### src/rtl/imem_pkg.sv
// Shared definitions for the instruction-memory loader: sizes, FSM states and
// the per-state status outputs.
package imem_pkg;

    localparam int IMEM_DEPTH  = 256;
    localparam int IMEM_ADDR_W = 8;
    localparam int INSTR_W     = 32;
    localparam int OPCODE_MSB  = 31;
    localparam int OPCODE_LSB  = 28;

    typedef enum logic [2:0] {
        IDLE,
        HDR,
        DATA,
        CHK,
        DONE,
        ERR
    } loader_state_t;

    typedef struct packed {
        logic rx_ready;
        logic busy;
        logic done;
        logic error;
        logic cpu_hold;
    } loader_status_t;

    // Status outputs are a pure function of the state being entered, so the
    // FSM registers them alongside the state.
    function automatic loader_status_t state_status(loader_state_t s, logic hold_idle);
        loader_status_t st;
        st.rx_ready = (s == HDR) || (s == DATA) || (s == CHK);
        st.busy     = st.rx_ready;
        st.done     = (s == DONE);
        st.error    = (s == ERR);
        st.cpu_hold = (s == IDLE) ? hold_idle : (s != DONE);
        return st;
    endfunction

    function automatic logic [OPCODE_MSB-OPCODE_LSB:0] opcode_of(logic [INSTR_W-1:0] w);
        return w[OPCODE_MSB:OPCODE_LSB];
    endfunction

endpackage

### src/rtl/imem_loader_if.sv
// Byte-stream input and instruction-memory write port of the loader.
// master = loader side, slave = byte source / memory side.
interface imem_loader_if #(
    parameter int ADDR_W = 8
);
    logic [7:0]        rx_data;
    logic              rx_valid;
    logic              rx_ready;
    logic              imem_we;
    logic [ADDR_W-1:0] imem_addr;
    logic [31:0]       imem_wdata;

    modport master (
        input  rx_data, rx_valid,
        output rx_ready, imem_we, imem_addr, imem_wdata
    );

    modport slave (
        output rx_data, rx_valid,
        input  rx_ready, imem_we, imem_addr, imem_wdata
    );
endinterface

### src/rtl/word_assembler.sv
// Collects four stream bytes into one big-endian word; the first byte lands in
// the top byte. word/word_valid are combinational on the fourth byte.
module word_assembler
    import imem_pkg::*;
(
    input  logic               clk,
    input  logic               rst,
    input  logic               clear,
    input  logic               byte_valid,
    input  logic [7:0]         byte_in,
    output logic [INSTR_W-1:0] word,
    output logic               word_valid
);

    logic [INSTR_W-9:0] shift_q;
    logic [1:0]         count_q;

    // NOTE: the shift register is datapath, but clearing it keeps a fresh load
    // from ever seeing stale bytes and makes word deterministic after reset.
    always_ff @(posedge clk) begin
        if (rst || clear) begin
            shift_q <= '0;
            count_q <= '0;
        end else if (byte_valid) begin
            shift_q <= {shift_q[INSTR_W-17:0], byte_in};
            count_q <= count_q + 2'd1;
        end
    end

    assign word       = {shift_q, byte_in};
    assign word_valid = byte_valid && (count_q == 2'd3);

endmodule

### src/rtl/imem_loader.sv
// Loads a program image from a byte stream into instruction memory, checks
// its XOR checksum and holds the CPU until a load has passed.
module imem_loader
    import imem_pkg::*;
#(
    parameter int DEPTH         = IMEM_DEPTH,
    parameter int ADDR_W        = IMEM_ADDR_W,
    parameter int BASE_ADDR     = 0,
    parameter int TIMEOUT_CYC   = 1000000,
    parameter bit HOLD_AT_RESET = 1'b1
) (
    input  logic          clk,
    input  logic          rst,
    input  logic          start,
    imem_loader_if.master bus,
    output logic          cpu_hold,
    output logic          busy,
    output logic          done,
    output logic          error,
    output logic [ADDR_W:0] words_loaded
);

    localparam int                TO_W    = $clog2(TIMEOUT_CYC + 1);
    localparam logic [TO_W-1:0]   TO_LAST = TO_W'(TIMEOUT_CYC - 1);
    localparam logic [ADDR_W:0]   DEPTH_W = (ADDR_W + 1)'(DEPTH);
    localparam logic [ADDR_W-1:0] BASE_W  = ADDR_W'(BASE_ADDR);

    loader_state_t     state_q;
    loader_status_t    status_q;
    logic              imem_we_q;
    logic [ADDR_W-1:0] imem_addr_q;
    logic [INSTR_W-1:0] imem_wdata_q;
    logic [INSTR_W-1:0] xor_q;
    logic [ADDR_W:0]   n_words_q;
    logic [ADDR_W:0]   words_rx_q;
    logic [ADDR_W:0]   words_loaded_q;
    logic [TO_W-1:0]   to_cnt_q;

    logic               xfer;
    logic               asm_clear;
    logic               asm_valid;
    logic [INSTR_W-1:0] asm_word;
    logic               asm_word_valid;

    assign xfer      = bus.rx_valid && status_q.rx_ready;
    assign asm_clear = start && (state_q inside {IDLE, DONE, ERR});
    assign asm_valid = xfer && (state_q inside {DATA, CHK});

    word_assembler u_asm (
        .clk        (clk),
        .rst        (rst),
        .clear      (asm_clear),
        .byte_valid (asm_valid),
        .byte_in    (bus.rx_data),
        .word       (asm_word),
        .word_valid (asm_word_valid)
    );

    // NOTE: every register here uses non-blocking assignment so all of them
    // sample pre-edge values; later assignments in the block take priority.
    always_ff @(posedge clk) begin
        if (rst) begin
            state_q        <= IDLE;
            status_q       <= state_status(IDLE, HOLD_AT_RESET);
            imem_we_q      <= 1'b0;
            imem_addr_q    <= BASE_W;
            imem_wdata_q   <= '0;
            xor_q          <= '0;
            n_words_q      <= '0;
            words_rx_q     <= '0;
            words_loaded_q <= '0;
            to_cnt_q       <= '0;
        end else begin
            imem_we_q <= 1'b0;

            // Address and count advance in the cycle after each strobe.
            if (imem_we_q) begin
                imem_addr_q <= imem_addr_q + 1'b1;
                if (words_loaded_q != DEPTH_W) begin
                    words_loaded_q <= words_loaded_q + 1'b1;
                end
            end

            if (status_q.busy) begin
                if (xfer) begin
                    to_cnt_q <= '0;
                end else if (to_cnt_q == TO_LAST) begin
                    state_q  <= ERR;
                    status_q <= state_status(ERR, HOLD_AT_RESET);
                end else begin
                    to_cnt_q <= to_cnt_q + 1'b1;
                end
            end

            case (state_q)
                IDLE, DONE, ERR: begin
                    if (start) begin
                        state_q        <= HDR;
                        status_q       <= state_status(HDR, HOLD_AT_RESET);
                        to_cnt_q       <= '0;
                        imem_addr_q    <= BASE_W;
                        words_loaded_q <= '0;
                        words_rx_q     <= '0;
                        xor_q          <= '0;
                    end
                end
                HDR: begin
                    if (xfer) begin
                        n_words_q <= (bus.rx_data == 8'd0) ? DEPTH_W : (ADDR_W + 1)'(bus.rx_data);
                        state_q   <= DATA;
                        status_q  <= state_status(DATA, HOLD_AT_RESET);
                    end
                end
                DATA: begin
                    if (asm_word_valid) begin
                        imem_we_q    <= 1'b1;
                        imem_wdata_q <= asm_word;
                        xor_q        <= xor_q ^ asm_word;
                        words_rx_q   <= words_rx_q + 1'b1;
                        if (words_rx_q + 1'b1 == n_words_q) begin
                            state_q  <= CHK;
                            status_q <= state_status(CHK, HOLD_AT_RESET);
                        end
                    end
                end
                CHK: begin
                    if (asm_word_valid) begin
                        state_q  <= (asm_word == xor_q) ? DONE : ERR;
                        status_q <= state_status((asm_word == xor_q) ? DONE : ERR, HOLD_AT_RESET);
                    end
                end
                default: begin
                    state_q  <= IDLE;
                    status_q <= state_status(IDLE, HOLD_AT_RESET);
                end
            endcase
        end
    end

    assign bus.rx_ready   = status_q.rx_ready;
    assign bus.imem_we    = imem_we_q;
    assign bus.imem_addr  = imem_addr_q;
    assign bus.imem_wdata = imem_wdata_q;
    assign cpu_hold       = status_q.cpu_hold;
    assign busy           = status_q.busy;
    assign done           = status_q.done;
    assign error          = status_q.error;
    assign words_loaded   = words_loaded_q;

endmodule

### src/flat_wrapper.sv
// flat-port wrapper written by rule: the top's interface ports become plain ports
module imem_loader_flat import imem_pkg::*;
#(
    parameter int DEPTH         = IMEM_DEPTH,
    parameter int ADDR_W        = IMEM_ADDR_W,
    parameter int BASE_ADDR     = 0,
    parameter int TIMEOUT_CYC   = 1000000,
    parameter bit HOLD_AT_RESET = 1'b1
)
  (clk, rst, start, cpu_hold, busy, done, error, words_loaded, bus_rx_data, bus_rx_valid, bus_rx_ready, bus_imem_we, bus_imem_addr, bus_imem_wdata);
  imem_loader_if #(.ADDR_W(ADDR_W)) bus_i ();
  input  logic clk;
  input  logic rst;
  input  logic start;
  output logic cpu_hold;
  output logic busy;
  output logic done;
  output logic error;
  output logic [ADDR_W:0] words_loaded;
  input wire logic [$bits(bus_i.rx_data)-1:0] bus_rx_data;
  input wire logic [$bits(bus_i.rx_valid)-1:0] bus_rx_valid;
  output wire logic [$bits(bus_i.rx_ready)-1:0] bus_rx_ready;
  output wire logic [$bits(bus_i.imem_we)-1:0] bus_imem_we;
  output wire logic [$bits(bus_i.imem_addr)-1:0] bus_imem_addr;
  output wire logic [$bits(bus_i.imem_wdata)-1:0] bus_imem_wdata;
  assign bus_i.rx_data = bus_rx_data;
  assign bus_i.rx_valid = bus_rx_valid;
  assign bus_rx_ready = bus_i.rx_ready;
  assign bus_imem_we = bus_i.imem_we;
  assign bus_imem_addr = bus_i.imem_addr;
  assign bus_imem_wdata = bus_i.imem_wdata;
  imem_loader #(.DEPTH(DEPTH), .ADDR_W(ADDR_W), .BASE_ADDR(BASE_ADDR), .TIMEOUT_CYC(TIMEOUT_CYC), .HOLD_AT_RESET(HOLD_AT_RESET)) u_core (.clk(clk), .rst(rst), .start(start), .bus(bus_i), .cpu_hold(cpu_hold), .busy(busy), .done(done), .error(error), .words_loaded(words_loaded));
endmodule
### config.mk
export PLATFORM = ihp-sg13g2
export DESIGN_NAME = imem_loader_flat
export DESIGN_NICKNAME = d
export VERILOG_FILES = /design/src/rtl/imem_pkg.sv /design/src/rtl/imem_loader_if.sv /design/src/rtl/word_assembler.sv /design/src/rtl/imem_loader.sv /design/src/flat_wrapper.sv
export SDC_FILE = /design/constraint.sdc
export NUM_CORES = 1
export LEC_CHECK = 0
export ABC_AREA = 1
export ABC_CLOCK_PERIOD_IN_PS = 1500
export BUFFER_PORTS_ARGS = -buffer_cell sg13g2_buf_2
export CAP_MARGIN = 25
export CORE_MARGIN = 35
export CORE_UTILIZATION = 53
export DETAILED_ROUTE_END_ITERATION = 10
export GPL_ROUTABILITY_DRIVEN = 0
export PLACE_DENSITY = 0.78
export SLEW_MARGIN = 20
export SYNTH_ARGS = -nofsm -noshare
export SYNTH_HDL_FRONTEND = slang
export SYNTH_SLANG_ARGS = --single-unit
### constraint.sdc
create_clock -name clk -period 1.5 [get_ports clk]
set_clock_uncertainty 0.05 [all_clocks]
set_input_delay 0.075 -clock clk [delete_from_list [all_inputs] [get_ports clk]]
set_output_delay 0.075 -clock clk [all_outputs]
set_load 0.01 [all_outputs]
### ihp-sg13g2_excerpts/config.mk
# From ihp-sg13g2/config.mk (excerpt)
# A value set with ?= is a default, which the design's own settings replace.
export DONT_USE_CELLS += \
sg13g2_lgcp_1 \
sg13g2_sighold \
sg13g2_slgcp_1 \
sg13g2_dfrbp_2
export IO_PLACER_V ?= Metal2
export IO_PLACER_H ?= Metal3
export MIN_ROUTING_LAYER    ?= Metal2
export MAX_ROUTING_LAYER    ?= Metal5
### ihp-sg13g2_excerpts/tech.lef
# From ihp-sg13g2/lef/sg13g2_tech.lef (excerpt)
LAYER Metal2
  TYPE ROUTING ;
  DIRECTION VERTICAL ;
  PITCH 0.48 ;
  WIDTH 0.20 ;
END Metal2
LAYER Metal3
  TYPE ROUTING ;
  DIRECTION HORIZONTAL ;
  PITCH 0.42 ;
  WIDTH 0.20 ;
END Metal3
LAYER Metal4
  TYPE ROUTING ;
  DIRECTION VERTICAL ;
  PITCH 0.48 ;
  WIDTH 0.20 ;
END Metal4
LAYER Metal5
  TYPE ROUTING ;
  DIRECTION HORIZONTAL ;
  PITCH 0.42 ;
  WIDTH 0.20 ;
END Metal5
# From ihp-sg13g2/lef/sg13g2_stdcell.lef (excerpt)
SITE CoreSite
  CLASS CORE ;
  SIZE 0.48 BY 3.78 ;
END CoreSite
### ihp-sg13g2_excerpts/setRC.tcl
# From ihp-sg13g2/setRC.tcl (excerpt)
# kohm/um and pF/um, for estimates until the routed wires are extracted.
set_layer_rc -layer Metal2 -resistance 2.53519E-03 -capacitance 1.69121E-04
set_layer_rc -layer Metal3 -resistance 1.54329E-03 -capacitance 1.82832E-04
set_layer_rc -layer Metal4 -resistance 6.31424E-04 -capacitance 1.66454E-04
set_layer_rc -layer Metal5 -resistance 6.84051E-04 -capacitance 8.57431E-05
set_wire_rc -signal -resistance 2.07259E-03 -capacitance 1.73072E-04
set_wire_rc -clock -resistance 2.48603E-03 -capacitance 1.44812E-04
### ihp-sg13g2_excerpts/cells.lib
/* Excerpt of the cell library that the flow read, with its values unchanged. Cells: for some kinds
   of gate, the type with the most total area after synthesis of run 1. It also covers part of the
   worst setup path after layout of run 1. Some of that path's arcs have their delay table, with
   only the index points near the path's slews and loads. Where several tables fit an arc's edges,
   the slowest sets its delay; tables that set no delay on this path are left out. Everything else
   is left out. */
/* ihp-sg13g2/lib/sg13g2_stdcell_typ_1p20V_25C.lib */
library (sg13g2_stdcell_typ_1p20V_25C) {
  delay_model : table_lookup;
  capacitive_load_unit (1,pf);
  leakage_power_unit : "1pW";
  time_unit : "1ns";
  voltage_unit : "1V";
  nom_temperature : 25;
  nom_voltage : 1.2;
  operating_conditions (sg13g2_stdcell_typ_1p20V_25C) {
    process : 1;
    temperature : 25;
    voltage : 1.2;
  }
  lu_table_template (TIMING_DELAY_7x7ds1) {
    variable_1 : input_net_transition;
    variable_2 : total_output_net_capacitance;
  }
  cell (sg13g2_a21oi_1) {
    area : 9.072;
    cell_leakage_power : 114.477;
    pin (Y) {
      direction : "output";
      function : "!((A1*A2)+B1)";
      max_capacitance : 0.3;
    }
    pin (A1) {
      direction : "input";
      capacitance : 0.00301392;
      rise_capacitance : 0.00298592;
      fall_capacitance : 0.00304192;
    }
    pin (A2) {
      direction : "input";
      capacitance : 0.00304949;
      rise_capacitance : 0.00309582;
      fall_capacitance : 0.00300316;
    }
    pin (B1) {
      direction : "input";
      capacitance : 0.00287829;
      rise_capacitance : 0.0029488;
      fall_capacitance : 0.00280779;
    }
  }
  cell (sg13g2_buf_2) {
    area : 9.072;
    pin (X) {
      direction : "output";
      function : "A";
      max_capacitance : 0.6;
      timing () {
        related_pin : "A";
        timing_sense : positive_unate;
        timing_type : combinational;
        cell_fall (TIMING_DELAY_7x7ds1) {
          index_1 ("0.0186, 0.0966");
          index_2 ("0.001, 0.0468");
          values ( \
            "0.0610477, 0.122568", \
            "0.0973287, 0.160149" \
          );
        }
      }
    }
    pin (A) {
      direction : "input";
      capacitance : 0.00261926;
      rise_capacitance : 0.002663;
      fall_capacitance : 0.00257552;
    }
  }
  cell (sg13g2_dfrbpq_1) {
    area : 48.9888;
    cell_leakage_power : 510.516;
    pin (Q) {
      direction : "output";
      function : "IQ";
      max_capacitance : 0.3;
    }
    pin (CLK) {
      direction : "input";
      capacitance : 0.00276968;
      rise_capacitance : 0.00296935;
      fall_capacitance : 0.00253673;
    }
    pin (D) {
      direction : "input";
      capacitance : 0.00141962;
      rise_capacitance : 0.00140953;
      fall_capacitance : 0.00142972;
    }
    pin (RESET_B) {
      direction : "input";
      capacitance : 0.00508666;
      rise_capacitance : 0.00509659;
      fall_capacitance : 0.00507838;
    }
    ff (IQ,IQN) {
      clear : "RESET_B'";
      clocked_on : "CLK";
      next_state : "D";
    }
  }
  cell (sg13g2_dfrbpq_2) {
    area : 50.8032;
    pin (Q) {
      direction : "output";
      function : "IQ";
      max_capacitance : 0.6;
      timing () {
        related_pin : "CLK";
        timing_sense : non_unate;
        timing_type : rising_edge;
        cell_rise (TIMING_DELAY_7x7ds1) {
          index_1 ("0.0186, 0.0966, 0.174");
          index_2 ("0.001, 0.0468");
          values ( \
            "0.167479, 0.239245", \
            "0.205028, 0.276785", \
            "0.230715, 0.302456" \
          );
        }
      }
    }
    pin (CLK) {
      direction : "input";
      capacitance : 0.00277906;
      rise_capacitance : 0.00297907;
      fall_capacitance : 0.00254571;
    }
    pin (D) {
      direction : "input";
      capacitance : 0.00142328;
      rise_capacitance : 0.00141333;
      fall_capacitance : 0.00143324;
    }
    pin (RESET_B) {
      direction : "input";
      capacitance : 0.00513072;
      rise_capacitance : 0.00514108;
      fall_capacitance : 0.00512209;
    }
    ff (IQ,IQN) {
      clear : "RESET_B'";
      clocked_on : "CLK";
      next_state : "D";
    }
  }
  cell (sg13g2_nand2_2) {
    area : 10.8864;
    pin (Y) {
      direction : "output";
      function : "!(A*B)";
      max_capacitance : 0.6;
      timing () {
        related_pin : "A";
        timing_sense : negative_unate;
        timing_type : combinational;
        cell_fall (TIMING_DELAY_7x7ds1) {
          index_1 ("0.0186, 0.0966");
          index_2 ("0.001, 0.0468");
          values ( \
            "0.027759, 0.128487", \
            "0.0486642, 0.169885" \
          );
        }
      }
    }
    pin (A) {
      direction : "input";
      capacitance : 0.00559162;
      rise_capacitance : 0.00568422;
      fall_capacitance : 0.00549903;
    }
    pin (B) {
      direction : "input";
      capacitance : 0.00571313;
      rise_capacitance : 0.00595231;
      fall_capacitance : 0.00547395;
    }
  }
  cell (sg13g2_nor2_1) {
    area : 7.2576;
    cell_leakage_power : 82.9235;
    pin (Y) {
      direction : "output";
      function : "!(A+B)";
      max_capacitance : 0.3;
    }
    pin (A) {
      direction : "input";
      capacitance : 0.00304068;
      rise_capacitance : 0.00301218;
      fall_capacitance : 0.00306918;
    }
    pin (B) {
      direction : "input";
      capacitance : 0.00291906;
      rise_capacitance : 0.00299277;
      fall_capacitance : 0.00284534;
    }
  }
  cell (sg13g2_nor2b_2) {
    area : 12.7008;
    pin (Y) {
      direction : "output";
      function : "!(A+!B_N)";
      max_capacitance : 0.6;
      timing () {
        related_pin : "B_N";
        timing_sense : positive_unate;
        timing_type : combinational;
        cell_rise (TIMING_DELAY_7x7ds1) {
          index_1 ("0.0186, 0.0966");
          index_2 ("0.001, 0.0468");
          values ( \
            "0.0785573, 0.213982", \
            "0.116584, 0.252127" \
          );
        }
      }
    }
    pin (A) {
      direction : "input";
      capacitance : 0.00567165;
      rise_capacitance : 0.00582798;
      fall_capacitance : 0.00551533;
    }
    pin (B_N) {
      direction : "input";
      capacitance : 0.00268047;
      rise_capacitance : 0.00272502;
      fall_capacitance : 0.00263592;
    }
  }
  cell (sg13g2_xnor2_1) {
    area : 14.5152;
    pin (Y) {
      direction : "output";
      function : "!(A^B)";
      max_capacitance : 0.3;
      timing () {
        related_pin : "A";
        timing_sense : positive_unate;
        timing_type : combinational;
        when : "B";
        cell_rise (TIMING_DELAY_7x7ds1) {
          index_1 ("0.0186, 0.0966, 0.174");
          index_2 ("0.001, 0.0234, 0.039");
          values ( \
            "0.0729248, 0.140903, 0.184162", \
            "0.10391, 0.172873, 0.216345", \
            "0.125105, 0.195179, 0.238819" \
          );
        }
      }
    }
    pin (A) {
      direction : "input";
      capacitance : 0.00562179;
      rise_capacitance : 0.00565498;
      fall_capacitance : 0.0055886;
    }
    pin (B) {
      direction : "input";
      capacitance : 0.00508831;
      rise_capacitance : 0.00510961;
      fall_capacitance : 0.00506701;
    }
  }
}
# == After elaboration in Yosys (flattened, before gate mapping) ==
# Index checks and enable logic that the tools add are counted.
# totals
output_inout_bits,55
wordCells,99
in_bits,12
regBits,154
# op_classes
n_reduce_logical,18
muxes,40
n_addsub,5
bitwise_logic,2
eq_ne,18
# op_table
op,count
2-to-1 mux 20 bit,5
2-to-1 mux 32 bit,2
case mux 32 bit (2 select lines),1
2-to-1 mux 9 bit,7
2-to-1 mux 5 bit,8
equality test 32 bit,1
XOR 32 bit,1
2-to-1 mux 3 bit,8
2-to-1 mux 8 bit,3
"adder 20 x 1 -> 20 bit, second input constant",1
"equality test 20 bit, second input constant",1
case mux 5 bit (4 select lines),1
"adder 9 x 1 -> 9 bit, second input constant",2
case mux 9 bit (2 select lines),1
"equality test 3 x 2 -> 1 bit, second input constant",4
"equality test 3 bit, second input constant",4
case mux 3 bit (4 select lines),1
equality test 9 bit,1
"inequality test 9 bit, second input constant",1
"adder 8 x 1 -> 8 bit, second input constant",1
zero test 8 bit,1
"equality test 3 x 1 -> 1 bit, second input constant",2
zero test 3 bit,2
logical AND 1 bit,4
14 further kinds,20

# == Longest topological paths before layout ==
# Gate-level depths: netlist of run 1.
# depth
depth_word,7
depth_mapped,14

# == Modules after synthesis ==
# Synthesis of run 1 repeated with hierarchy kept, for this count alone.
# hier_totals
hier_cells,877
hier_area_um2,13845.5
# modules_own_cells
mod,seq_area_each_um2,area_each_um2,cells_each,instances
imem_loader,6270.6,11523.1,752,1
word_assembler,1273.7,2322.4,125,1

# == Worst setup path after synthesis of run 1 ==
# OpenSTA, ideal clock, no wires.
# synth_timing
path_type,register to register
start,register u_core.to_cnt_q[1]
end,register u_core.to_cnt_q[16]
t_arrival_ps,1278
period_less_slack_ps,1451
required_ps,1327
setup_ps,123
setup_slack_ps,49
path_stages_with_launch,11
cell_sequence,dfrbpq_1 > nand3_1 > nor3_2 > nand2_2 > nor4_2 > nand2_2 > nor3_2 > nand2b_2 > nor3_2 > o21ai_1 > a21oi_1
# synth_between
elab_chain_cells,6
word_cells_on_any_way,7
cone_classes,1 x add/sub; 1 x eq/ne; 5 x mux
# synth_rtl
item,line,source
"start, declared",imem_loader.sv:37,logic [TO_W-1:0] to_cnt_q;
"start signal, assigned",imem_loader.sv:91,to_cnt_q <= to_cnt_q + 1'b1;
adder 20 x 1 -> 20 bit / equality test 20 bit (equally long branches),"imem_loader.sv:91, imem_loader.sv:87",
2-to-1 mux 20 bit *,imem_loader.sv:87,end else if (to_cnt_q == TO_LAST) begin
2-to-1 mux 20 bit *,imem_loader.sv:85,if (xfer) begin
2-to-1 mux 20 bit *,imem_loader.sv:84,if (status_q.busy) begin
2-to-1 mux 20 bit,imem_loader.sv:97,if (start) begin
2-to-1 mux 20 bit *,imem_loader.sv:95,case (state_q)
# Every way passes the cells marked *; elsewhere a longest branch is shown, timed or not.
# A chain may end at the register's enable or synchronous reset.

# == Worst setup path after layout of run 1 ==
# layout_timing
start,register u_core.words_rx_q[0]
end,register u_core.status_q (netlist bit u_core.busy)
# layout_between
elab_chain_cells,5
# layout_rtl
item,line,source
"start, declared",imem_loader.sv:35,logic [ADDR_W:0] words_rx_q;
"start signal, assigned",imem_loader.sv:119,words_rx_q <= words_rx_q + 1'b1;
adder 9 x 1 -> 9 bit,imem_loader.sv:120,if (words_rx_q + 1'b1 == n_words_q) begin
equality test 9 bit,imem_loader.sv:120,
2-to-1 mux 5 bit,imem_loader.sv:120,
2-to-1 mux 5 bit,imem_loader.sv:115,if (asm_word_valid) begin
case mux 5 bit (4 select lines),imem_loader.sv:95,
"end signal, assigned",imem_loader.sv:99,"status_q <= state_status(HDR, HOLD_AT_RESET);"
"end signal, assigned",imem_loader.sv:122,"status_q <= state_status(CHK, HOLD_AT_RESET);"
"end signal, assigned",imem_loader.sv:129,"status_q <= state_status((asm_word == xor_q) ? DONE : ERR, HOLD_AT_RESET);"
"end, declared",imem_loader.sv:29,loader_status_t status_q;
# Every way passes these cells.

# == The excerpt's cells in the synthesized netlist of run 1 ==
# synth_cells_by_type
lib_cell,count,area_um2
dfrbpq_1,154,7544.3
a21oi_1,106,961.6
nor2_1,130,943.5
xnor2_1,8,116.1
buf_2,12,108.9
nand2_2,3,32.7
types not in the excerpt (23),423,3629.7
total,836,13336.7

# == Cell delays on the worst setup path of the routed design of run 1 ==
# Extracted parasitics: loads include the wires, and delays are computed at the effective capacitance, not at the whole load.
# layout_launch
path_type,register to register
launch_clk_at_ns,0.3646
# layout_path_arcs
lib_cell,pins,edge_in_out,wire_delay_in_ns,input_slew_ns,fanout,output_load_pF,cell_delay_ns
dfrbpq_2,CLK->Q,rise->rise,0.0000,0.0256,2,0.0098,0.1845
nand2_2,B->Y,rise->fall,0.0001,0.0343,2,0.0096,0.0575
nor3_2,A->Y,fall->rise,0.0001,0.0424,3,0.0171,0.1495
nand3_1,C->Y,rise->fall,0.0005,0.1378,2,0.0103,0.1522
nor2_2,A->Y,fall->rise,0.0001,0.1113,1,0.0073,0.0865
nand2_2,A->Y,rise->fall,0.0001,0.0552,2,0.0112,0.0620
buf_2,A->X,fall->fall,0.0001,0.0494,2,0.0122,0.0905
nand2_2,B->Y,fall->rise,0.0001,0.0316,1,0.0072,0.0380
xnor2_1,A->Y,rise->rise,0.0001,0.0365,1,0.0043,0.0902
nor2b_2,B_N->Y,rise->rise,0.0000,0.0717,2,0.0080,0.1250
nand3_1,C->Y,rise->fall,0.0001,0.0600,2,0.0102,0.1275
buf_1,A->X,fall->fall,0.0001,0.1131,1,0.0098,0.1121
a21oi_2,A1->Y,fall->rise,0.0002,0.0414,1,0.0048,0.0612
# layout_capture
t_arrival_ns,1.7029
required_ns,1.6902
setup_slack_ns,-0.0127

==> metrics.md, run 1 <==
| Metric | Value |
|---|---|
| Status | complete, but fails checks |
| Violated checks | max-fanout violations, negative setup slack |
| Critical-path cell list | nand2_2 -> nor3_2 -> nand3_1 -> nor2_2 -> nand2_2 -> buf_2 -> nand2_2 -> xnor2_1 -> nor2b_2 -> nand3_1 -> buf_1 -> a21oi_2 |
| Pre-Repair DR Iteration Count | 4 |
| Crit-path max cell delay | approximately 0.18 ns |
| Max-fanout violation count | 1 |
| Total GRT Usage | 0.0667 |
| Fin worst setup slack | -0.0127 ns |
| P per Cell Area | approximately 600 nW/um2 |
| Vias | ~6.3k |
| Io pins | 67 |
| Largest family of logic cells by synthesized area | simple AND/OR/NAND/NOR gates |
| DR vias/cell | 5.30 |
| Simple-gate share of the synthesized area | 0.198 |
| Starting Density | 0.543 |
| Total Wirelength | around 26 mm |
| RSZ-0062 raised after global routing | true |
| Slowest cell on crit path | dfrbpq_2 |
| DRC viols | 0 |
| R2R Setup Slk | -0.01 ns |
| DIE WIDTH | around 230 um |
| Tap cells | 0 |
| GRT overflow | 0 |
| CP Data Required Time | around 1.7 ns |
| Slew HR | 0.904 |
| Place WS | -0.0434 ns |
| FP Rows | 41 |
| Max-cap violations | 0 |
| Max VDD drop | 0.00961 V |
| Global-route wire length before repair | 40.9 mm |
| Worst-path clk slew | 0.03 ns |
| Fmax | about 660 MHz |
| Fin. max-slew vios | 0 |
| Die height | 229 um |
| Clock Latency Late Sink | ~0.37 ns |
| I/O Buffers | 66 |
| Dpl hpwl | between 15 and 20 mm |
| Endpoint class of the critical path | register |
| Final setup fails | 4 |
| Avg Cell Area, Syn | approximately 16 um2 |
| Initial antenna violation count | 0 |
| Hold path endpoint | u_core.words_rx_q[8] |
| Core area | 24500 um2 |
| Initial DRC Count | 362 |
| Seq pwr share | 0.535 |
| Synthesized area | between 10000 and 15000 um2 |
| Leak | 543 nW |
| WS Path Type | register to register |
| Placed Cells incl. Taps | 1104 |
| Total die area | approximately 52000 um2 |
| Crit path DAT | 1.70 ns |
| Number of global-route vias before repair | around 6.4k |
| Share of cells above drive strength 1 | 0.160 |
| Internal power | 8.86 mW |
| Min cycle time layout | 1.51 ns |
| Nets | 1205 |
| Comb pwr share | 0.031 |
| Hold Vio Cnt, Final | 0 |
| Min-Delay Path Class | input port to register |
| Post-synthesis compound-gate area fraction | 0.126 |
| Area grow syn2layout | 31.9% |
| Synth Warn # | 1 |
| R2R Path End | u_core.busy |
| Reg2reg start | u_core.words_rx_q[0] |
| Number of distinct library cells after synthesis | 29 |
| Final worst path period share | 1.01 |
| Mux cell area share after synthesis | 0 |
| Antenna Cells | 0 |
| Reg2reg path depth | 12 |
| Net switching power | 1.61 mW |
| CTS H-Tree Depth | 5 |
| Clk pwr share | 0.434 |
| Hold path startpoint | rst |
| FILL cells | between 1k and 1.5k |
| Post-synthesis xor/xnor area fraction | 0.0490 |
| Num CTS Buffers | 49 |
| Sequential share of the synthesized area | 0.566 |
| Post-route ant nets | 0 |
| Critical Path Source Type | register |
| Cells after Synth | roughly 840 |
| Critical Path Fanout Max | 3 |
| Root Buffer Master | buf_8 |
| Worst slew pin tran | ~0.24 ns |
| Critical path launch point | u_core.words_rx_q[0] |
| Post-Layout Cell Count | between 1k and 1.5k |
| CTS tree | done |
| Clock buffer depth | 3 |
| Hold depth | 3 |
| Sw Share | 0.154 |
| Largest net degree at the start of global routing | 17 |
| Most used cell, CP | nand2_2 |
| Final core occ | 0.716 |
| Synth Register Bits | between 150 and 200 |
| CTS Sinks | approximately 150 |
| Routed length per instance | between 20 and 25 um |
==> stage by stage <==
stage	instance area [um2]	setup TNS (ns)	hold slack [ns]	power (mW)
final	17600	-0.0414	0.219	10.5
after global routing	17600	-1.17	0.232	10.8
after CTS	17300	-0.0313	0.204	10.5
after detailed placement	15500	-0.0606	0.237	5.93
after global placement	15500	-0.00770	0.227	5.92
after floorplan	14400	0	0.136	5.82
==> logic make-up (layout without fill, tap and decap cells) <==
group | Yosys count | after routing
xor gates and xnor gates | 45 | 45
other | 1 | 154
buffers and inverters | 131 | 339
AOI/OAI and AO/OA | 180 | 180
DFF | 154 | 154
and+or+nand+nor | 325 | 325
==> placed cells by master (no fill, tap or decap), types with 48 or more instances in the layout <==
cell / netlist / final
tiehi: 1 / 154
dfrbpq_1: 154 / 148
nor2_1: 130 / 122
a21oi_1: 106 / 101
inv_1: 92 / 94
buf_1: 26 / 87
buf_2: 12 / 83
nand2_1: 91 / 81
o21ai_1: 48 / 48
==> critical path, delay by kind of cell, from the launching register on <==
family	cells	cell delay (ns)
buffers and inverters	2	0.20
AO/OA/AOI/OAI	1	0.06
XOR/XNOR	1	0.09
AND/OR/NAND/NOR	8	0.80
flip-flops	1	0.18
==> per-layer routing <==
metal   part of all wire  up-vias  GRT usage  wire length (um)
Metal5                 0        -          0                 0
Metal4             0.030        0          0               794
Metal3              0.43      134      0.104             11200
Metal2              0.54     2771      0.169             14300
Metal1                 -     3437          -                 -
==> cell type report <==
type	count	area (um2)	area share
clock inverters	6	32.7	0.00186
tie cells	154	1120	0.0635
clock buffers	49	1500	0.0855
repair buffers	191	1750	0.0993
flip-flops and latches	154	7560	0.430
inverters	93	515	0.0293
multi-input cells	550	5120	0.291
==> synth_stat cells <==
cell type / instances / area [um2]
a21o_1: 1 / 12.7
a21oi_1: 106 / 962
a22oi_1: 25 / 271
and2_1: 3 / 27.2
and3_1: 1 / 12.7
buf_1: 26 / 189
buf_2: 12 / 109
dfrbpq_1: 154 / 7540
inv_1: 92 / 501
inv_2: 1 / 7.26
nand2_1: 91 / 660
nand2_2: 3 / 32.7
nand2b_1: 9 / 81.6
nand2b_2: 1 / 14.5
nand3_1: 10 / 90.7
nand3b_1: 2 / 25.4
nand4_1: 7 / 76.2
nor2_1: 130 / 943
nor2_2: 1 / 10.9
nor2b_1: 5 / 45.4
nor3_1: 42 / 381
nor3_2: 3 / 49.0
nor4_1: 15 / 163
nor4_2: 1 / 21.8
o21ai_1: 48 / 435
or2_1: 1 / 9.07
tiehi: 1 / 7.26
xnor2_1: 8 / 116
xor2_1: 37 / 537
==> flip-flops by register name (all words and copies together), names as in the netlist, 3 cells and up <==
name                   flops
u_core.words_rx_q          9
u_core.u_asm.shift_q      24
u_core.state_q             3
u_core.bus.imem_wdata     32
u_core.bus.imem_addr       8
u_core.words_loaded        9
u_core.xor_q              32
u_core.n_words_q           9
u_core.to_cnt_q           20
==> how the worst max path moves through the flow <==
stage	endpoint	slack [ns]	cells past startpoint
floorplan	u_core.to_cnt_q[16]	0.05	10
global placement	u_core.state_q[0]	-0.008	13
detailed placement	u_core.state_q[0]	-0.04	13
CTS	u_core.to_cnt_q[16]	-0.02	10
global route	u_core.to_cnt_q[18]	-0.12	9
finish	u_core.busy	-0.01	12
==> power groups by stage <==
stage / logic [mW] / clock network [mW] / registers (mW)
floorplan: 0.171 / 0 / 5.64
global placement: 0.281 / 0 / 5.64
detailed placement: 0.282 / 0 / 5.64
CTS: 0.302 / 4.59 / 5.60
global route: 0.363 / 4.79 / 5.60
finish: 0.325 / 4.55 / 5.60
==> what timing repair did <==
action	CTS	global route
hold buffers	12	0
endpoints found under the hold margin	34	0
setup buffers	14	17
resized for setup	3	53
endpoints found under the setup margin	12	90
pin swaps	7	25
(Power assumes the default switching activity.)
==> run 2: changes to the inputs <==
Settings changed: CORE_MARGIN 35 to 20.
==> run 2 against run 1 <==
  * The run still ends with max-fanout violations, negative setup slack unresolved
  * Clock power about the same
  * Sequential power about the same
  * Maximum frequency decreased by 1.1%
  * Clock-buffer cell count unchanged
  * Die area decreased by 25%
  * Worst hold slack improved by 0.024 ns
  * Critical path depth decreased by 2
==> metrics.md, run 2 (same netlist as run 1, synthesis figures left out) <==
| Metric | Value |
|---|---|
| Status | complete, but fails checks (unchanged) |
| Violated checks | max-fanout violations, negative setup slack (unchanged) |
| Pre-Repair DR Iteration Count | 4 (unchanged) |
| Fin. max-slew vios | 0 (unchanged) |
| GRT overflow | 0 (unchanged) |
| Critical Path Source Type | register (unchanged) |
| Critical Path Fanout Max | 4 (was 3) |
| Crit path DAT | 1.72 ns (was 1.70 ns) |
| DR vias/cell | 5.34 (was 5.30) |
| TNS Setup | -0.0423 ns (was -0.0414 ns) |
| Total GRT Usage | 0.0862 (was 0.0667) |
| FP Rows | 41 (unchanged) |
| Share of cells above drive strength 1 | 0.155 (was 0.160) |
| Place WS | -0.0618 ns (was -0.0434 ns) |
| FILL cells | 1149 (was 1126) |
| Worst-path clk slew | 0.03 ns (about the same) |
| Vias | 6328 (was 6342) |
| Global-route wire length before repair | 39.7 mm (was 40.9 mm) |
| Min-Delay Path Class | register to register (was input port to register) |
| Clock buffer depth | 3 (unchanged) |
| Cell area after layout | 17400 um2 (was 17600 um2) |
| Fmax | 654 MHz (was 661 MHz) |
| I/O Buffers | 66 (unchanged) |
| Number of global-route vias before repair | 6425 (was 6361) |
| Commonest non-fill, non-tap cell in the layout | tiehi (unchanged) |
| Most used cell, CP | nor3_2 (was nand2_2) |
| Hold path startpoint | u_core.words_loaded[0] (was rst) |
| Post-route ant nets | 0 (unchanged) |
| Critical-path cell list | nand3_1 -> nor3_2 -> nand2_2 -> nor4_2 -> nand2_2 -> nor3_2 -> nand2b_2 -> nor3_2 -> o21ai_1 -> a21oi_1 (was nand2_2 -> nor3_2 -> nand3_1 -> nor2_2 -> nand2_2 -> buf_2 -> nand2_2 -> xnor2_1 -> nor2b_2 -> nand3_1 -> buf_1 -> a21oi_2) |
| CTS Sinks | 154 (unchanged) |
| Io pins | 67 (unchanged) |
| Worst slew pin tran | 0.279 ns (was 0.242 ns) |
| Antenna Cells | 0 (unchanged) |
| Hold depth | 2 (was 3) |
| CTS H-Tree Depth | 5 (unchanged) |
| Fin worst setup slack | -0.0298 ns (was -0.0127 ns) |
| Slew HR | 0.889 (was 0.904) |
| Num CTS Buffers | 49 (unchanged) |
| Largest net degree at the start of global routing | 17 (unchanged) |
| Dpl hpwl | 18.8 mm (was 19.8 mm) |
| Reg2reg start | u_core.to_cnt_q[2] (was u_core.words_rx_q[0]) |
| WS Path Type | register to register (unchanged) |
| Hold Vio Cnt, Final | 0 (unchanged) |
| Final core occ | 0.709 (was 0.716) |
| DRC viols | 0 (unchanged) |
| RSZ-0062 raised after global routing | true (unchanged) |
| Nets | 1192 (was 1205) |
| Final setup fails | 3 (was 4) |
| Starting Density | 0.543 (unchanged) |
| Hold slack | 0.243 ns (was 0.219 ns) |
| Max VDD drop | 0.0170 V (was 0.00961 V) |
| P per Cell Area | 601 nW/um2 (was 595 nW/um2) |
| Initial DRC Count | 288 (was 362) |
| Leak | 549 nW (was 543 nW) |
| Routed length per instance | 21.2 um (was 21.9 um) |
| Total Wirelength | 25.1 mm (was 26.3 mm) |
| Total die area | 39500 um2 (was 52300 um2) |
| Slowest cell on crit path | dfrbpq_2 (unchanged) |
| Tap cells | 0 (unchanged) |
| Initial antenna violation count | 0 (unchanged) |
| Commonest non-fill, non-tap cells in the layout | tiehi (154), dfrbpq_1 (148), nor2_1 (127) (was tiehi (154), dfrbpq_1 (148), nor2_1 (122)) |
| Core area | 24500 um2 (unchanged) |
| Die height | 199 um (was 229 um) |
| Final worst path period share | 1.02 (was 1.01) |
| Endpoint class of the critical path | register (unchanged) |
| Min cycle time layout | 1.53 ns (was 1.51 ns) |
| Area grow syn2layout | 30.4% (was 31.9%) |
| Reg2reg path depth | 10 (was 12) |
| Hold path endpoint | u_core.words_loaded[0] (was u_core.words_rx_q[8]) |
| Max-fanout violation count | 1 (unchanged) |
| R2R Path End | u_core.to_cnt_q[16] (was u_core.busy) |
| CTS tree | done (unchanged) |
| Root Buffer Master | buf_8 (unchanged) |
| R2R Setup Slk | -0.03 ns (was -0.01 ns) |
| Clock Latency Late Sink | 0.37 ns (about the same) |
| Placed cell areas | 15400 um2 (was 15500 um2) |
| Crit-path max cell delay | 0.19 ns (was 0.18 ns) |
| CP Data Required Time | 1.69 ns (about the same) |
| DIE WIDTH | 199 um (was 229 um) |
| Max-cap violations | 0 (unchanged) |
==> run 2: changes by cell type in the layout (fill, tap and decap cells not counted), sizes merged <==
cell / change
dlygate4sd3: -1
buf: -12
==> run 2: worst max-delay path, delay by kind of cell (launching register included) <==
family / cells / cell delay, ns
simple gates: 8 / 0.98
compound gates: 2 / 0.18
flops: 1 / 0.19
==> run 2: what timing repair did <==
item | 4_1_cts | 5_1_grt
hold endpoints to repair | 40 | 0
setup buffers | 0 | 15
hold buffers | 11 | 0
pin swaps | 0 | 21
endpoints found under the setup margin | 5 | 79
gates resized for setup | 1 | 53
==> run 2: stage by stage <==
step,cells,power (mW)
after floorplan,989,5.82
after global placement,1103,5.92
after detailed placement,1103,5.92
after CTS,1169,10.5
after global routing,1184,10.7
final,1184,10.5
==> run 2: worst max path at each step <==
stage | start | end | slack [ns] | cells after the start
2_1_floorplan | u_core.to_cnt_q[1] | u_core.to_cnt_q[16] | 0.05 | 10
3_3_place_gp | u_core.words_rx_q[1] | u_core.state_q[0] | -0.004 | 11
3_5_place_dp | u_core.words_rx_q[1] | u_core.state_q[0] | -0.06 | 11
4_1_cts | u_core.bus.rx_ready | u_core.bus.imem_wdata[25] | 0.004 | 11
5_1_grt | u_core.to_cnt_q[2] | u_core.to_cnt_q[16] | -0.14 | 10
6_report | u_core.to_cnt_q[2] | u_core.to_cnt_q[16] | -0.03 | 10
==> run 2: area by class of cell <==
cell class	count	area (um2)	share of cell area
clock buffer	49	1500	0.0865
clock inverter	6	32.7	0.00188
timing repair buffer	178	1570	0.0902
inverter	93	513	0.0295
sequential	154	7560	0.434
multi-input combinational	550	5100	0.293
tie	154	1120	0.0642
==> run 2: per-layer routing <==
metal | vias to the layer above | GRT usage | share of wire | wire length (um)
Metal5 | - | 0 | 0 | 0
Metal4 | 0 | 0 | 0.031 | 779
Metal3 | 128 | 0.135 | 0.43 | 10800
Metal2 | 2794 | 0.219 | 0.54 | 13500
Metal1 | 3406 | - | - | -
==> run 2: power breakdown <==
group	total, mW	switching (mW)	internal [mW]
logic	0.306	0.215	0.0910
registers	5.60	0.0124	5.59
clock network	4.55	1.38	3.17
==> run 3: changes to the inputs <==
Settings changed: ABC_AREA 1 to default, CORE_UTILIZATION 53 to 54.
==> run 3 against run 2 <==
  * The run ends with max-fanout violations unresolved
  * Via count is 7.0% higher
  * Setup slack better by 0.12 ns
  * Combinational power decreased by 11%
  * Worst hold slack worse by 0.21 ns
  * Sequential share of layout area decreased by 1.5 points
  * Die area increased by 5.1%
  * Critical path type unchanged
  * Largest cell class unchanged
  * Largest power group unchanged
  * Highest routed layer is now Metal5
==> metrics.md, run 3 <==
| Metric | Value |
|---|---|
| Die height | 204 um (was 199 um) |
| Total Wirelength | 27.3 mm (was 25.1 mm) |
| Fin. max-slew vios | 0 (unchanged) |
| Tap cells | 0 (unchanged) |
| Fin worst setup slack | 0.0863 ns (was -0.0298 ns) |
| Max-cap violations | 0 (unchanged) |
| Dpl hpwl | 20.5 mm (was 18.8 mm) |
| Routed length per instance | 22.5 um (was 21.2 um) |
| Simple-gate share of the synthesized area | 0.224 (was 0.198) |
| FP Rows | 42 (was 41) |
| Reg2reg path depth | 8 (was 10) |
| Cell area after layout | 18000 um2 (was 17400 um2) |
| Fmax | 707 MHz (was 654 MHz) |
| Cell family with most CP delay | simple AND/OR/NAND/NOR gates (unchanged) |
| CTS H-Tree Depth | 5 (unchanged) |
| CP Data Required Time | 1.71 ns (was 1.69 ns) |
| Crit-path max cell delay | 0.23 ns (was 0.19 ns) |
| Final setup fails | 0 (was 3) |
| Critical Path Fanout Max | 4 (unchanged) |
| Slowest cell on crit path | nor4_1 (was dfrbpq_2) |
| Placed cell areas | 16200 um2 (was 15400 um2) |
| R2R Setup Slk | 0.09 ns (was -0.03 ns) |
| Violated checks | max-fanout violations (was max-fanout violations, negative setup slack) |
| Total die area | 41500 um2 (was 39500 um2) |
| I/O Buffers | 66 (unchanged) |
| Post-synth top cells | dfrbpq_1 (154), nand2_1 (150), a21oi_1 (124), nor2_1 (92), xnor2_1 (49) (was dfrbpq_1 (154), nor2_1 (130), a21oi_1 (106), inv_1 (92), nand2_1 (91)) |
| Final worst path period share | 0.942 (was 1.02) |
| Nets | 1222 (was 1192) |
| Slew HR | 0.901 (was 0.889) |
| Internal power | 8.83 mW (was 8.85 mW) |
| Min cycle time layout | 1.41 ns (was 1.53 ns) |
| WS Path Type | register to register (unchanged) |
| Area contributors post-synth | dfrbpq_1 (52%), a21oi_1 (7.8%), nand2_1 (7.5%) (was dfrbpq_1 (57%), a21oi_1 (7.2%), nor2_1 (7.1%)) |
| CTS tree | done (unchanged) |
| Commonest non-fill, non-tap cells in the layout | dfrbpq_1 (154), tiehi (154), nand2_1 (149) (was tiehi (154), dfrbpq_1 (148), nor2_1 (127)) |
| Crit path buf inv count | 2 (was 0) |
| Io pins | 67 (unchanged) |
| Critical path depth | 8 (was 10) |
| Vias | 6771 (was 6328) |
| Largest family of logic cells by synthesized area | simple AND/OR/NAND/NOR gates (unchanged) |
| Number of distinct library cells after synthesis | 34 (was 29) |
| TNS Setup | 0 ns (was -0.0423 ns) |
| Clock Latency Late Sink | 0.38 ns (was 0.37 ns) |
| DRC viols | 0 (unchanged) |
| Num CTS Buffers | 49 (unchanged) |
| Starting Density | 0.558 (was 0.543) |
| Reg2reg start | u_core.xor_q[5] (was u_core.to_cnt_q[2]) |
| Core area | 25900 um2 (was 24500 um2) |
| Worst slew pin tran | 0.247 ns (was 0.279 ns) |
| Hold slack | 0.0335 ns (was 0.243 ns) |
| Synth top area share | 0.522 (was 0.566) |
| Clock buffer depth | 3 (unchanged) |
| Global-route wire length before repair | 43.4 mm (was 39.7 mm) |
| DIE WIDTH | 204 um (was 199 um) |
| Place WS | 0.0746 ns (was -0.0618 ns) |
| Largest net degree at the start of global routing | 17 (unchanged) |
| Hold Vio Cnt, Final | 0 (unchanged) |
| Avg Cell Area, Syn | 16.2 um2 (was 16.0 um2) |
| Number of global-route vias before repair | 6784 (was 6425) |
| Metal3 routed WL | 11.5 mm (was 10.8 mm) |
| CTS Sinks | 154 (unchanged) |
| Clk pwr share | 0.439 (was 0.435) |
| Synthesized area | 14500 um2 (was 13300 um2) |
| Critical path launch point | u_core.xor_q[5] (was u_core.to_cnt_q[2]) |
| Antenna Cells | 0 (unchanged) |
| Leak | 594 nW (was 549 nW) |
| Metal4 Routed Length | 690 um (was 779 um) |
| Status | complete, but fails checks (unchanged) |
| Post-synthesis xor/xnor area fraction | 0.0713 (was 0.0490) |
| GRT overflow | 0 (unchanged) |
| Worst-path clk slew | 0.03 ns (about the same) |
| Primary FF master, synth | dfrbpq_1 (unchanged) |
| Initial DRC Count | 379 (was 288) |
| P per Cell Area | 580 nW/um2 (was 601 nW/um2) |
| Metal2 WL | 15.1 mm (was 13.5 mm) |
| Seq pwr share | 0.535 (about the same) |
| Yosys top cell by area | dfrbpq_1 (unchanged) |
| Mux cell area share after synthesis | 0.00126 (was 0) |
| Post-synthesis compound-gate area fraction | 0.124 (was 0.126) |
| Sequential share of the synthesized area | 0.522 (was 0.566) |
| Initial antenna violation count | 0 (unchanged) |
| DR vias/cell | 5.58 (was 5.34) |
| Max VDD drop | 0.0215 V (was 0.0170 V) |
| Crit path DAT | 1.62 ns (was 1.72 ns) |
| Min-Delay Path Class | input port to register (was register to register) |
| Max-fanout violation count | 1 (unchanged) |
| Synth Warn # | 1 (unchanged) |
| Critical Path Source Type | register (unchanged) |
| Count leader, synth | dfrbpq_1 (unchanged) |
| R2R Path End | u_core.error (was u_core.to_cnt_q[16]) |
| Worst Setup EP | u_core.error (was u_core.to_cnt_q[16]) |
| Root Buffer Master | buf_8 (unchanged) |
| Post-route ant nets | 0 (unchanged) |
| Endpoint class of the critical path | register (unchanged) |
| Synth Register Bits | 154 (unchanged) |
| Cells after Synth | 892 (was 836) |
| Total GRT Usage | 0.0879 (was 0.0862) |
| Comb pwr share | 0.026 (was 0.029) |
| Critical-path cell list | xnor2_1 -> nand4_1 -> nor4_1 -> buf_2 -> a21oi_1 -> buf_2 -> o21ai_1 -> a21oi_1 (was nand3_1 -> nor3_2 -> nand2_2 -> nor4_2 -> nand2_2 -> nor3_2 -> nand2b_2 -> nor3_2 -> o21ai_1 -> a21oi_1) |
| Area grow syn2layout | 24.6% (was 30.4%) |
| Share of cells above drive strength 1 | 0.120 (was 0.155) |
| Pre-Repair DR Iteration Count | 4 (unchanged) |
| Final core occ | 0.695 (was 0.709) |
| Net switching power | 1.62 mW (was 1.61 mW) |
| Sw Share | 0.155 (was 0.154) |
[run 3: changes by cell type after synthesis, moves of 15 or more]
cell     change
xor2_1      -15
nand2_1     +59
or2_1       +35
a22oi_1     -21
nor2_1      -38
a21oi_1     +18
xnor2_1     +41
nor3_1      -32
inv_1       -78
[run 3: kinds of logic (layout without fill, tap and decap cells)]
family / count (synthesis) / in the layout
AND/OR/NAND/NOR: 388 / 388
AO/OA/AOI/OAI: 190 / 190
flip-flops: 154 / 154
buffers and inverters: 87 / 256
XOR/XNOR: 71 / 71
other: 1 / 154
multiplexers: 1 / 1
[run 3: metrics by stage]
| stage | instances | total power, mW |
|---|---|---|
| 2_1_floorplan | 1045 | 5.81 |
| 3_3_place_gp | 1145 | 5.87 |
| 3_5_place_dp | 1145 | 5.88 |
| 4_1_cts | 1210 | 10.5 |
| 5_1_grt | 1214 | 10.7 |
| 6_report | 1214 | 10.4 |
[run 3: cell type report]
type                            count  area (um2)
Timing Repair Buffer              186        1620
Multi-Input combinational cell    650        6110
Clock buffer                       49        1500
Clock inverter                      6        32.7
Sequential cell                   154        7540
Fill cell                        1224        7900
Tie cell                          154        1120
Inverter                           15        83.5
[run 3: worst reg2reg max path, delay by kind of cell (launching register included)]
family	cells	stage delay, ns
buffers and inverters	2	0.24
flip-flops	1	0.19
AO/OA/AOI/OAI	3	0.22
XOR/XNOR	1	0.19
AND/OR/NAND/NOR	2	0.40
[run 3: how the worst min path moves through the flow]
stage | from | to | depth (start not counted)
5_1_grt | start | u_core.error | 6
4_1_cts | start | u_core.error | 6
6_report | start | u_core.error | 6
3_3_place_gp | rst | u_core.words_rx_q[2] | 2
2_1_floorplan | u_core.error | error | 0
3_5_place_dp | rst | u_core.words_rx_q[2] | 2
[run 3: power groups by stage]
stage | Sequential [mW] | Combinational (mW) | Clock, mW
2_1_floorplan | 5.63 | 0.184 | 0
3_3_place_gp | 5.63 | 0.242 | 0
3_5_place_dp | 5.63 | 0.243 | 0
4_1_cts | 5.59 | 0.262 | 4.61
5_1_grt | 5.59 | 0.304 | 4.79
6_report | 5.59 | 0.272 | 4.59
[run 3: what timing repair did]
item | in CTS | in global routing
setup buffers | 0 | 4
endpoints found under the setup margin | 0 | 37
gates resized for setup | 0 | 11
hold buffers | 10 | 0
endpoints found under the hold margin | 34 | 0
[run 3: layer usage]
| layer | share of wire | up-vias | track usage |
|---|---|---|---|
| Metal1 | - | 3587 | - |
| Metal2 | 0.55 | 3052 | 0.231 |
| Metal3 | 0.42 | 130 | 0.131 |
| Metal4 | 0.025 | 2 | 0.000741 |
| Metal5 | 0.00099 | - | 0 |
